<file path="src/rtl/vga_seq_pkg.sv">
// Shared definitions for the VGA command sequencer: opcodes, FSM encoding
// and the packed command record stored in the command FIFO.
package vga_seq_pkg;

  localparam logic [1:0] OP_WRITE    = 2'b00;
  localparam logic [1:0] OP_FILL     = 2'b01;
  localparam logic [1:0] OP_CLEAR    = 2'b10;
  localparam logic [1:0] OP_FILL_ROW = 2'b11;

  localparam logic [0:0] ST_IDLE  = 1'b0;
  localparam logic [0:0] ST_ISSUE = 1'b1;

  localparam int CMD_W = 18;

  typedef struct packed {
    logic [1:0] op;
    logic [7:0] pos;
    logic [7:0] value;
  } cmd_t;

endpackage

</file>
<file path="src/rtl/vga_cmd_fifo.sv">
// Synchronous command FIFO with full/empty flags; rst_n flushes it asynchronously.
module vga_cmd_fifo #(
  parameter int DEPTH = 4,
  parameter int WIDTH = 18
) (
  input  logic             clk,
  input  logic             rst_n,
  input  logic             push,
  input  logic [WIDTH-1:0] din,
  input  logic             pop,
  output logic [WIDTH-1:0] dout,
  output logic             full,
  output logic             empty
);

  localparam int AW = $clog2(DEPTH);

  // One extra pointer bit distinguishes full from empty when indices match.
  logic [AW:0]      wr_ptr_q, wr_ptr_d;
  logic [AW:0]      rd_ptr_q, rd_ptr_d;
  logic [WIDTH-1:0] mem_q [DEPTH];

  assign empty = (wr_ptr_q == rd_ptr_q);
  assign full  = (wr_ptr_q[AW] != rd_ptr_q[AW]) &&
                 (wr_ptr_q[AW-1:0] == rd_ptr_q[AW-1:0]);
  assign dout  = mem_q[rd_ptr_q[AW-1:0]];

  always_comb begin
    wr_ptr_d = wr_ptr_q;
    rd_ptr_d = rd_ptr_q;
    if (push && !full)  wr_ptr_d = wr_ptr_q + (AW+1)'(1);
    if (pop  && !empty) rd_ptr_d = rd_ptr_q + (AW+1)'(1);
  end

  always_ff @(posedge clk or negedge rst_n) begin
    if (!rst_n) begin
      wr_ptr_q <= '0;
      rd_ptr_q <= '0;
    end else begin
      wr_ptr_q <= wr_ptr_d;
      rd_ptr_q <= rd_ptr_d;
    end
  end

  always_ff @(posedge clk) begin
    if (push && !full) mem_q[wr_ptr_q[AW-1:0]] <= din;
  end

endmodule

</file>
<file path="src/rtl/vga_cmd_seq.sv">
// Expands buffered display commands into single-cycle cell-write beats.
// Optional write_count output is enabled by defining VGA_SEQ_WRITE_COUNT_EN.
module vga_cmd_seq
  import vga_seq_pkg::*;
#(
  parameter int FIFO_DEPTH = 4,
  parameter int NUM_CELLS  = 16,
  parameter int ROW_CELLS  = 4
) (
  input  logic        clk,
  input  logic        rst_n,
  input  logic        cmd_valid,
  output logic        cmd_ready,
  input  logic [1:0]  cmd_op,
  input  logic [7:0]  cmd_pos,
  input  logic [7:0]  cmd_value,
  output logic        write_enable,
  output logic [7:0]  position,
  output logic [7:0]  value,
  output logic        busy,
  output logic        err_oor,
  output logic [0:0]  dbg_state
`ifdef VGA_SEQ_WRITE_COUNT_EN
  ,
  output logic [15:0] write_count
`endif
);

  // Handshake: a command is accepted on any edge with cmd_valid && cmd_ready;
  // cmd_ready is simply !full and never looks at cmd_valid.

  localparam logic [7:0] LAST_CELL = 8'(NUM_CELLS - 1);
  localparam logic [7:0] LAST_ROW  = 8'(ROW_CELLS - 1);

  logic             fifo_full, fifo_empty, fifo_push, fifo_pop;
  logic [CMD_W-1:0] fifo_dout;
  cmd_t             head;

  logic [0:0] state_q, state_d;
  logic       we_q, we_d;
  logic [7:0] pos_q, pos_d;
  logic [7:0] val_q, val_d;
  logic [7:0] cnt_q, cnt_d;
  logic [7:0] term_q, term_d;
  logic       err_q, err_d;
  logic       final_beat;

  assign fifo_push = cmd_valid && !fifo_full;
  assign head      = cmd_t'(fifo_dout);

  vga_cmd_fifo #(
    .DEPTH (FIFO_DEPTH),
    .WIDTH (CMD_W)
  ) u_fifo (
    .clk   (clk),
    .rst_n (rst_n),
    .push  (fifo_push),
    .din   ({cmd_op, cmd_pos, cmd_value}),
    .pop   (fifo_pop),
    .dout  (fifo_dout),
    .full  (fifo_full),
    .empty (fifo_empty)
  );

  assign final_beat = (state_q == ST_ISSUE) && (cnt_q == term_q);

  always_comb begin
    state_d  = state_q;
    we_d     = 1'b0;
    pos_d    = pos_q;
    val_d    = val_q;
    cnt_d    = cnt_q;
    term_d   = term_q;
    err_d    = err_q;
    fifo_pop = 1'b0;
    if (state_q == ST_ISSUE && !final_beat) begin
      we_d  = 1'b1;
      cnt_d = cnt_q + 8'd1;
      pos_d = pos_q + 8'd1;
    end else if (!fifo_empty) begin
      // Idle, or last beat of the previous command: start the head with no bubble.
      fifo_pop = 1'b1;
      we_d     = 1'b1;
      state_d  = ST_ISSUE;
      cnt_d    = 8'd0;
      val_d    = head.value;
      case (head.op)
        OP_WRITE: begin
          pos_d  = head.pos;
          term_d = 8'd0;
          if (head.pos > LAST_CELL) begin
            we_d    = 1'b0;
            state_d = ST_IDLE;
            err_d   = 1'b1;
            pos_d   = pos_q;
            val_d   = val_q;
          end
        end
        OP_FILL: begin
          pos_d  = 8'd0;
          term_d = LAST_CELL;
        end
        OP_CLEAR: begin
          pos_d  = 8'd0;
          val_d  = 8'h00;
          term_d = LAST_CELL;
        end
        default: begin
          pos_d  = {4'd0, head.pos[3:2], 2'b00};
          term_d = LAST_ROW;
        end
      endcase
    end else begin
      state_d = ST_IDLE;
    end
  end

  always_ff @(posedge clk or negedge rst_n) begin
    if (!rst_n) begin
      state_q <= ST_IDLE;
      we_q    <= 1'b0;
      pos_q   <= 8'd0;
      val_q   <= 8'd0;
      cnt_q   <= 8'd0;
      term_q  <= 8'd0;
      err_q   <= 1'b0;
    end else begin
      state_q <= state_d;
      we_q    <= we_d;
      pos_q   <= pos_d;
      val_q   <= val_d;
      cnt_q   <= cnt_d;
      term_q  <= term_d;
      err_q   <= err_d;
    end
  end

  assign cmd_ready    = !fifo_full;
  assign write_enable = we_q;
  assign position     = pos_q;
  assign value        = val_q;
  assign err_oor      = err_q;
  assign busy         = !fifo_empty || we_q || (state_q != ST_IDLE);
  assign dbg_state    = state_q;

`ifdef VGA_SEQ_WRITE_COUNT_EN
  logic [15:0] wcnt_q, wcnt_d;

  always_comb begin
    wcnt_d = wcnt_q;
    if (we_q && wcnt_q != 16'hFFFF) wcnt_d = wcnt_q + 16'd1;
  end

  always_ff @(posedge clk or negedge rst_n) begin
    if (!rst_n) wcnt_q <= 16'd0;
    else        wcnt_q <= wcnt_d;
  end

  assign write_count = wcnt_q;
`endif

endmodule

</file>
<file path="config.mk">
export PLATFORM = ihp-sg13g2
export DESIGN_NAME = vga_cmd_seq
export DESIGN_NICKNAME = d
export VERILOG_FILES = /design/src/rtl/vga_seq_pkg.sv /design/src/rtl/vga_cmd_fifo.sv /design/src/rtl/vga_cmd_seq.sv
export SDC_FILE = /design/constraint.sdc
export NUM_CORES = 1
export LEC_CHECK = 0
export BUFFER_PORTS_ARGS = -buffer_cell sg13g2_buf_2
export CORE_ASPECT_RATIO = 1.75
export CORE_MARGIN = 17
export CORE_UTILIZATION = 58
export DETAILED_ROUTE_END_ITERATION = 16
export PLACE_DENSITY = 0.9
export SYNTH_ARGS = -nofsm -noshare
export SYNTH_HDL_FRONTEND = slang
export SYNTH_SLANG_ARGS = --single-unit
</file>
<file path="constraint.sdc">
create_clock -name clk -period 1.8 [get_ports clk]
set_clock_uncertainty 0.1 [all_clocks]
set_input_delay 0.09 -clock clk [delete_from_list [all_inputs] [get_ports clk]]
set_output_delay 0.09 -clock clk [all_outputs]
set_load 0.01 [all_outputs]
</file>
==> flow_summary.yaml, run 1 <==
floorplan:
  start_util_pct: 59.6
  die_y_um: 200
  ios: 42
  num_tap_cells: 0
  dieArea_sq_um: 25800
  core_area_sq_um: 15400
  die_width_um: 129
  fp-row-count: 43
logic_synthesis:
  synth_top_area_share_pct: 57.3
  ys_warn_count: 1
  synthTopCellsByArea: "dfrbpq_1 57%, mux2_1 14%, mux4_1 6.7%"
  synth_common_cells: "107 x dfrbpq_1, 73 x mux2_1, 31 x o21ai_1"
  synth_cell_types: 36
  synth_seq_area_share_pct: 57.3
  ys.flop_type: "dfrbpq_1"
  synth_top_cell_by_area: "dfrbpq_1"
  syn_area_sq_um: 9160
  synth_cells: 374
  syn_area_per_cell_sq_um: 24.5
  yosys.cell_count.top_type: "dfrbpq_1"
  synth-seq-cells: 107
placed_design:
  gp_congestion: 0.457
  place_ws_ns: 0.196
  placed_cells_incl_taps: 490
  port_buffers: 41
  hpwlAfterDp_um: 10300
  place_area_sq_um: 9730
critical_path:
  startpoint_type: "flip-flop"
  path_max_fanout: 6
  arrival_ns: 1.74
  crit_required_ns: 1.88
  endpoint_kind: "flip-flop"
  crit_type: "flip-flop to flip-flop"
finish:
  nets: 550
  final_area_sq_um: 10800
  drive_above_1_share_pct: 13.2
  final_util_pct: 70.5
  antenna_cells: 0
  stdcell_count: 532
  area_delta_synth_final_pct: 18.4
timing:
  finalSetupTns_ns: 0
  setup_slack_ns: 0.139
  report.final.slew_viol_count: 0
  setup_viol: 0
  grt_setup_unrepaired: "false"
  slew_headroom_pct: 82.6
  drv_fanout: 1
  max_slew.worst_pin.slew_ns: 0.436
  hold_viol_final: 0
  period_minus_slack_ns: 1.66
  fin_crit_sh_pct: 92.3
  fmax_ghz: 0.602
worst_hold_path:
  min_path_type: "flip-flop to flip-flop"
cts:
  root_buffer: "buf_8"
  tritoncts: "done"
  clk_latency_ns: 0.30
  h-tree-depth: 4
  clkTransAtPathRegs_ns: 0.03
  cts.sinks: 107
  clockBufferDepth: 2
  cts_buffers: 17
  cts_setup_buffers: 0
detailed_routing:
  wirelength_um: 14800
  ant_nets: 0
  wl_metal4_um: 693
  metal2_length_um: 8570
  drtIter0Drc: 200
  metal3_length_um: 5520
  firstDrtPassIters: 4
  wl_per_cell_um: 27.8
  vias: 3324
  drc: 0
  viasPerCell: 6.25
pwr:
  leakagePower_nw: 373
  p_per_area_nw_per_um2: 938
  ir_drop_uv: 8990
status:
  violations: "fanout limit"
  status: "complete, but fails checks"
global_route:
  grt_usage_pct: 8.33
  antenna_found_initial: 0
  grt_max_degree: 17
  grt_pass1_vias: 3491
  globalRouteOverflowTotal: 0
  grt_first_pass_wirelength_um: 23500
flow_run:
  max_cap_viol_count: 0
[power breakdown]
part | total (mW) | switching, mW | internal, mW
combinational | 2.85 | 1.27 | 1.57
clock | 2.00 | 0.660 | 1.34
sequential | 5.33 | 0.519 | 4.81
[area by class of cell]
cell class | count | area [sq um]
Inverter | 11 | 59.9
Timing Repair Buffer | 90 | 918
Clock buffer | 17 | 749
Clock inverter | 5 | 27.2
Multi-Input combinational cell | 230 | 3320
Sequential cell | 107 | 5240
Fill cell | 625 | 4530
Tie cell | 72 | 523
[timing repair]
| item | CTS | global route |
|---|---|---|
| resized for setup | 0 | 1 |
| hold buffers | 20 | 0 |
| setup endpoints to repair | 0 | 2 |
| endpoints found under the hold margin | 75 | 0 |
[through the flow]
step / hold slack (ns) / power (mW)
global placement: 0.180 / 7.94
floorplan: 0.0870 / 7.65
finish: 0.195 / 10.2
global route: 0.208 / 10.6
detailed placement: 0.184 / 8.07
CTS: 0.197 / 10.2
[state kept, by name, summed over array words and instances (netlist names)]
register and cells:
cnt_q 8, dbg_state 1, err_oor 1, position 8, term_q 2, u_fifo.mem_q 72
u_fifo.rd_ptr_q 3, u_fifo.wr_ptr_q 3, value 8, write_enable 1
[per-layer routing]
metal | global-route usage, % | share of wire [%] | vias to the layer above
Metal4 | 0.482 | 4.7 | 0
Metal5 | 0 | 0 | -
Metal3 | 11.2 | 37 | 128
Metal2 | 22.8 | 58 | 1522
Metal1 | - | - | 1674
[critical path, cell delays in order (launching register included)]
cell	delay (ns)
dfrbpq_1	0.28
xnor2_1	0.18
nand3b_1	0.17
and2_2	0.15
nand3b_1	0.07
buf_1	0.19
buf_1	0.20
mux2_1	0.20
[final timing paths]
path,depth (start not counted),end,startpoint,slack [ns]
setup reg to reg,7,u_fifo.mem_q[2][1],u_fifo.wr_ptr_q[1],0.14
setup / recovery,7,u_fifo.mem_q[2][1],u_fifo.wr_ptr_q[1],0.14
min in group asynchronous,2,value[7],rst_n,0.27
hold reg to reg,1,err_oor,err_oor,0.20
max in group asynchronous,4,position[4],rst_n,0.83
hold / removal,1,err_oor,err_oor,0.20
[placed cells by master, fill, tap and decap left out, types with 2 or more instances in the layout]
master	n
dfrbpq_1	106
mux2_1	73
tiehi	72
buf_2	46
o21ai_1	31
buf_1	24
nor2_1	22
dlygate4sd3_1	20
nand3_1	17
inv_1	16
mux4_1	16
buf_16	16
nand2_1	11
xnor2_1	9
a21oi_1	8
a221oi_1	5
and2_1	5
a21o_1	4
or3_1	3
nand2b_1	3
nor2b_1	3
xor2_1	3
nand3b_1	2
or2_1	2
and4_1	2
nor3_1	2
[kinds of logic (layout without fill, tap and decap cells)]
logic type	Yosys count	after routing	share of synthesized area [%]
DFF	107	107	57.3
muxes	89	89	21.1
and+or+nand+nor	79	79	7.71
AOI/OAI and AO/OA	50	50	5.49
buffers and inverters	36	123	6.44
xor gates and xnor gates	12	12	1.90
other	1	72	0.0793
No activity file was read; power rests on OpenSTA's default activity.
==> run 2, diff against run 1 <==
--- a/config.mk
+++ b/config.mk
@@ -8,9 +8,9 @@
 export BUFFER_PORTS_ARGS = -buffer_cell sg13g2_buf_2
 export CORE_ASPECT_RATIO = 1.75
 export CORE_MARGIN = 17
-export CORE_UTILIZATION = 58
+export CORE_UTILIZATION = 53
 export DETAILED_ROUTE_END_ITERATION = 16
-export PLACE_DENSITY = 0.9
+export PLACE_DENSITY = 0.87
 export SYNTH_ARGS = -nofsm -noshare
 export SYNTH_HDL_FRONTEND = slang
 export SYNTH_SLANG_ARGS = --single-unit
==> constraint.sdc (replaced) <==
create_clock -name clk -period 1.5 [get_ports clk]
set_clock_uncertainty 0.1 [all_clocks]
set_input_delay 0.075 -clock clk [delete_from_list [all_inputs] [get_ports clk]]
set_output_delay 0.075 -clock clk [all_outputs]
set_load 0.01 [all_outputs]
==> run 2 against run 1 <==
Clock-buffer cell count stayed put. Critical endpoint is now value[2]. Via count rose by 1.7%. Non-clock buffer count grew 24. Sequential share of layout area down 1.5 points. Combinational power rose by 33%. The run ends with fanout limit, setup timing unresolved. Fmax increased by 7.7%. First-iteration DRC count rose by 2.0%. Sequential cell count is the same.
==> flow_summary.yaml, run 2 (same netlist as run 1, synthesis figures left out) <==
status:
  status: "complete, but fails checks"
  violations: "fanout limit, setup timing"
finish:
  final_common_cell: "dfrbpq_1"
  antenna_cells: 0
  nets: 574
  largest_register_ff_count: 72
  area_delta_synth_final_pct: 22.4
  fillCellCount: 704
  drive_above_1_share_pct: 16.5
  final_area_sq_um: 11200
  final_util_pct: 66.6
  layout_common_cells: "102 x dfrbpq_1, 73 x mux2_1, 72 x tiehi, 51 x buf_2"
detailed_routing:
  vias: 3381
  firstDrtPassIters: 4
  wl_per_cell_um: 26.8
  viasPerCell: 6.08
  drtIter0Drc: 204
  drc: 0
  ant_nets: 0
  wirelength_um: 14900
timing:
  report.final.slew_viol_count: 0
  drv_fanout: 1
  slew_headroom_pct: 86.1
  hold_viol_final: 0
  setup_slack_ns: -0.0419
  setup_viol: 8
  grt_setup_unrepaired: "true"
  period_minus_slack_ns: 1.54
  max_slew.worst_pin.slew_ns: 0.347
  finalSetupTns_ns: -0.154
  fmax_ghz: 0.649
  fin_crit_sh_pct: 103
cts:
  root_buffer: "buf_8"
  h-tree-depth: 4
  clockBufferDepth: 2
  tritoncts: "done"
  cts.sinks: 107
  clkTransAtPathRegs_ns: 0.03
  clk_latency_ns: 0.30
  cts_buffers: 17
global_route:
  globalRouteOverflowTotal: 0
  antenna_found_initial: 0
  grt_first_pass_wirelength_um: 22900
  grt_pass1_vias: 3392
  grt_usage_pct: 7.50
  grt_max_degree: 17
critical_path:
  arrival_ns: 1.61
  regToRegSetupSlack_ns: -0.04
  r2r_cells: 7
  r2r_start: "cnt_q[7]"
  path_max_fanout: 8
  startpoint_type: "flip-flop"
  crit_start: "cnt_q[7]"
  crit_path_cell_trace: "or4_1 -> a21o_1 -> a221oi_1 -> nor2b_2 -> buf_8 -> nand3_1 -> o21ai_1"
  cpPeakStageDelay_ns: 0.25
  endpoint_kind: "flip-flop"
  crit_required_ns: 1.57
  crit_type: "flip-flop to flip-flop"
  r2r_end: "value[2]"
  slowest_stage: "nor2b_2"
  endpoint: "value[2]"
pwr:
  leakagePower_nw: 450
  power_frac_clock_pct: 19.2
  p_per_area_nw_per_um2: 1120
  ir_drop_uv: 9370
  total_power_mw: 12.5
  p_int_mw: 9.52
  sw_frac_of_total_pct: 23.9
  p_comb_share_pct: 30.3
  seqPwrFrac_pct: 50.5
  power.switching_mw: 2.98
floorplan:
  die_width_um: 133
  core_area_sq_um: 16800
  num_tap_cells: 0
  die_y_um: 208
  dieArea_sq_um: 27700
  start_util_pct: 54.4
  fp-row-count: 45
  ios: 42
worst_hold_path:
  min_path_type: "flip-flop to flip-flop"
  whs_path_depth: 1
  hp-start: "err_oor"
placed_design:
  port_buffers: 41
  hpwlAfterDp_um: 10600
  place_area_sq_um: 9980
  gp_congestion: 0.455
flow_run:
  max_cap_viol_count: 0
-- run 2: cell types whose count changed in the layout (fill, tap and decap cells not counted) --
cell      change
buf_8         +9
buf_1         +7
buf_2         +5
dfrbpq_1      -4
dfrbpq_2      +4
buf_4         +3
nand2b_1      -1
nand2b_2      +1
-- run 2: power groups by stage --
| stage | Sequential [mW] | Clock [mW] | Combinational [mW] |
|---|---|---|---|
| 2_1_floorplan | 6.19 | 0 | 3.00 |
| 3_3_place_gp | 6.28 | 0 | 3.47 |
| 3_5_place_dp | 6.35 | 0 | 3.58 |
| 4_1_cts | 6.32 | 2.43 | 3.69 |
| 5_1_grt | 6.43 | 2.54 | 4.07 |
| 6_report | 6.32 | 2.40 | 3.79 |
-- run 2: worst max-delay path: cells and delay by family, from the launching register on --
kind            cells  cell delay, ns
simple gates        3            0.58
buf+inv             1            0.13
flops               1            0.18
compound gates      3            0.42
-- run 2: metrics by stage --
step | setup slack (ns) | hold WS [ns] | instances
6_report | -0.0419 | 0.198 | 556
5_1_grt | -0.123 | 0.211 | 556
4_1_cts | -0.000217 | 0.200 | 548
3_5_place_dp | -0.0205 | 0.182 | 503
3_3_place_gp | 0.0394 | 0.180 | 503
2_1_floorplan | 0.128 | 0.0720 | 445
-- run 2: worst min-delay path by stage --
stage                          to  slack [ns]
2_1_floorplan            cnt_q[0]        0.07
3_3_place_gp   u_fifo.wr_ptr_q[2]        0.18
3_5_place_dp   u_fifo.wr_ptr_q[2]        0.18
4_1_cts                  cnt_q[7]        0.20
5_1_grt                   err_oor        0.21
6_report                  err_oor        0.20
-- run 2: cell type report --
cell class | instances | area (sq um) | share of cell area [%]
inverters | 11 | 59.9 | 0.534
clock buffers | 17 | 749 | 6.69
repair buffers | 114 | 1270 | 11.3
multi-input cells | 230 | 3320 | 29.7
flip-flops and latches | 107 | 5250 | 46.9
clock inverters | 5 | 27.2 | 0.243
tie cells | 72 | 523 | 4.66
-- run 2: metal layers --
metal	wire, um	track usage (%)	share of wire [%]	vias up
Metal4	541	0.203	3.6	8
Metal3	5460	9.75	37	103
Metal1	-	-	-	1731
Metal2	8880	21.5	60	1539
Metal5	13	0	0.087	-
-- run 2: timing repair --
action	in CTS	in global routing
pin swaps	0	3
endpoints found under the setup margin	8	82
hold buffers	20	0
endpoints found under the hold margin	77	0
setup buffers	3	10
resized for setup	1	15
==> run 3, diff against run 2 <==
--- a/config.mk
+++ b/config.mk
@@ -5,7 +5,7 @@
 export SDC_FILE = /design/constraint.sdc
 export NUM_CORES = 1
 export LEC_CHECK = 0
-export BUFFER_PORTS_ARGS = -buffer_cell sg13g2_buf_2
+export BUFFER_PORTS_ARGS = -buffer_cell sg13g2_buf_4
 export CORE_ASPECT_RATIO = 1.75
 export CORE_MARGIN = 17
 export CORE_UTILIZATION = 53
==> run 3 against run 2 <==
The run ends with fanout limit unresolved. Clock power about the same. First-iteration DRC count increased by 6.4%. Final cell count decreased by 0.90%. Hold slack got worse by 0.0012 ns. Power decreased by 0.18%. Clock-buffer cell count unchanged. Critical path depth unchanged. Wire length decreased by 2.9%. Global-route usage decreased by 0.059 points. Fmax increased by 5.5%. Utilization increased by 0.63 points. Final area increased by 0.94%. Largest power group unchanged. Highest routed layer is now Metal4.
==> flow_summary.yaml, run 3 (same netlist as run 1, synthesis figures left out) <==
placed_design:
  hpwlAfterDp_um: 10700
  gp_congestion: 0.457
  place_ws_ns: -0.00238
  place_area_sq_um: 10100
  port_buffers: 41
detailed_routing:
  vias: 3316
  drc: 0
  metal3_length_um: 5310
  wirelength_um: 14500
  metal2_length_um: 8790
  firstDrtPassIters: 4
  wl_per_cell_um: 26.3
  viasPerCell: 6.02
  wl_metal4_um: 364
  drtIter0Drc: 217
  ant_nets: 0
timing:
  period_minus_slack_ns: 1.46
  grt_setup_unrepaired: "true"
  fin_crit_sh_pct: 97.5
  fmax_ghz: 0.684
  max_slew.worst_pin.slew_ns: 0.432
  setup_slack_ns: 0.0378
  report.final.slew_viol_count: 0
  setup_viol: 0
  drv_fanout: 1
  hold_viol_final: 0
  slew_headroom_pct: 82.8
finish:
  antenna_cells: 0
  final_util_pct: 67.2
  final_area_sq_um: 11300
  area_delta_synth_final_pct: 23.5
  nets: 569
  layout_common_cells: "104 x dfrbpq_1, 73 x mux2_1, 72 x tiehi, 44 x buf_4"
  final_common_cell: "dfrbpq_1"
  drive_above_1_share_pct: 15.6
  largest_register_ff_count: 72
floorplan:
  start_util_pct: 54.4
  ios: 42
  die_width_um: 133
  fp-row-count: 45
  core_area_sq_um: 16800
  dieArea_sq_um: 27700
  die_y_um: 208
  num_tap_cells: 0
global_route:
  grt_pass1_vias: 3453
  grt_max_degree: 17
  grt_first_pass_wirelength_um: 22900
  globalRouteOverflowTotal: 0
  grt_usage_pct: 7.44
  antenna_found_initial: 0
pwr:
  ir_drop_uv: 7330
  leakagePower_nw: 448
  power_frac_clock_pct: 19.2
  power.switching_mw: 2.94
  seqPwrFrac_pct: 50.6
  sw_frac_of_total_pct: 23.6
  p_int_mw: 9.54
  p_per_area_nw_per_um2: 1100
  p_comb_share_pct: 30.2
critical_path:
  critPathBufInv: 1
  endpoint_kind: "flip-flop"
  startpoint_type: "flip-flop"
  slowest_stage: "or4_1"
  crit_type: "flip-flop to flip-flop"
  cpPeakStageDelay_ns: 0.22
  crit_required_ns: 1.56
  crit_path_cell_trace: "or4_1 -> a21o_1 -> a221oi_1 -> nor2b_2 -> buf_8 -> nand3_1 -> o21ai_1"
  arrival_ns: 1.52
  regToRegSetupSlack_ns: 0.04
  path_max_fanout: 8
  path_delay_family: "simple AND/OR/NAND/NOR gates"
flow_run:
  max_cap_viol_count: 0
status:
  status: "complete, but fails checks"
  violations: "fanout limit"
cts:
  root_buffer: "buf_8"
  clockBufferDepth: 2
  cts_buffers: 17
  h-tree-depth: 4
  clkTransAtPathRegs_ns: 0.03
  cts.sinks: 107
  tritoncts: "done"
  clk_latency_ns: 0.30
worst_hold_path:
  min_path_type: "flip-flop to flip-flop"
==> run 3: cell count changes in the layout (fill, tap and decap cells not counted), sizes merged <==
| cell | delta |
|---|---|
| buf | -5 |
==> run 3: worst paths after layout <==
path / start / endpoint / cells past startpoint
setup / recovery: cnt_q[5] / value[2] / 7
hold / removal: u_fifo.wr_ptr_q[2] / u_fifo.wr_ptr_q[2] / 1
setup reg to reg: cnt_q[5] / value[2] / 7
hold reg to reg: u_fifo.wr_ptr_q[2] / u_fifo.wr_ptr_q[2] / 1
max in group asynchronous: rst_n / u_fifo.rd_ptr_q[0] / 3
min in group asynchronous: rst_n / cnt_q[0] / 2
==> run 3: what timing repair did <==
item | in CTS | in global routing
setup endpoints to repair | 2 | 43
hold buffers | 20 | 0
resized for setup | 0 | 14
hold endpoints to repair | 78 | 0
setup buffers | 1 | 10
pin swaps | 0 | 2
==> run 3: worst reg2reg max path, stage delays in order, from the launching register on <==
cell and delay (ns):
dfrbpq_2 0.19, or4_1 0.22, a21o_1 0.12, a221oi_1 0.19, nor2b_2 0.22, buf_8 0.12, nand3_1 0.10, o21ai_1 0.07
==> run 3: metal layers <==
metal	track usage [%]	part of all wire, %
Metal2	21.5	61
Metal4	0.169	2.5
Metal5	0	0
Metal3	9.59	37
==> run 3: metrics by stage <==
step / hold WS, ns / std cells / power [mW] / TNS, ns
floorplan: 0.0720 / 445 / 9.18 / 0
global placement: 0.180 / 499 / 9.76 / 0
detailed placement: 0.181 / 499 / 9.93 / -0.00456
CTS: 0.194 / 542 / 12.4 / 0
global route: 0.207 / 551 / 13.0 / -0.265
finish: 0.197 / 551 / 12.5 / 0
==> run 3: final cells by class <==
class | count | area, sq um
clock buffer | 17 | 749
clock inverter | 5 | 27.2
fill | 691 | 5510
inverter | 11 | 59.9
multi-input combinational | 230 | 3330
sequential | 107 | 5250
tie | 72 | 523
timing repair buffer | 109 | 1380
==> run 3: power groups by stage <==
stage	clock, mW	combinational [mW]	sequential, mW
2_1_floorplan	0	3.00	6.19
3_3_place_gp	0	3.48	6.29
3_5_place_dp	0	3.58	6.35
4_1_cts	2.42	3.66	6.33
5_1_grt	2.52	4.07	6.42
6_report	2.40	3.77	6.32
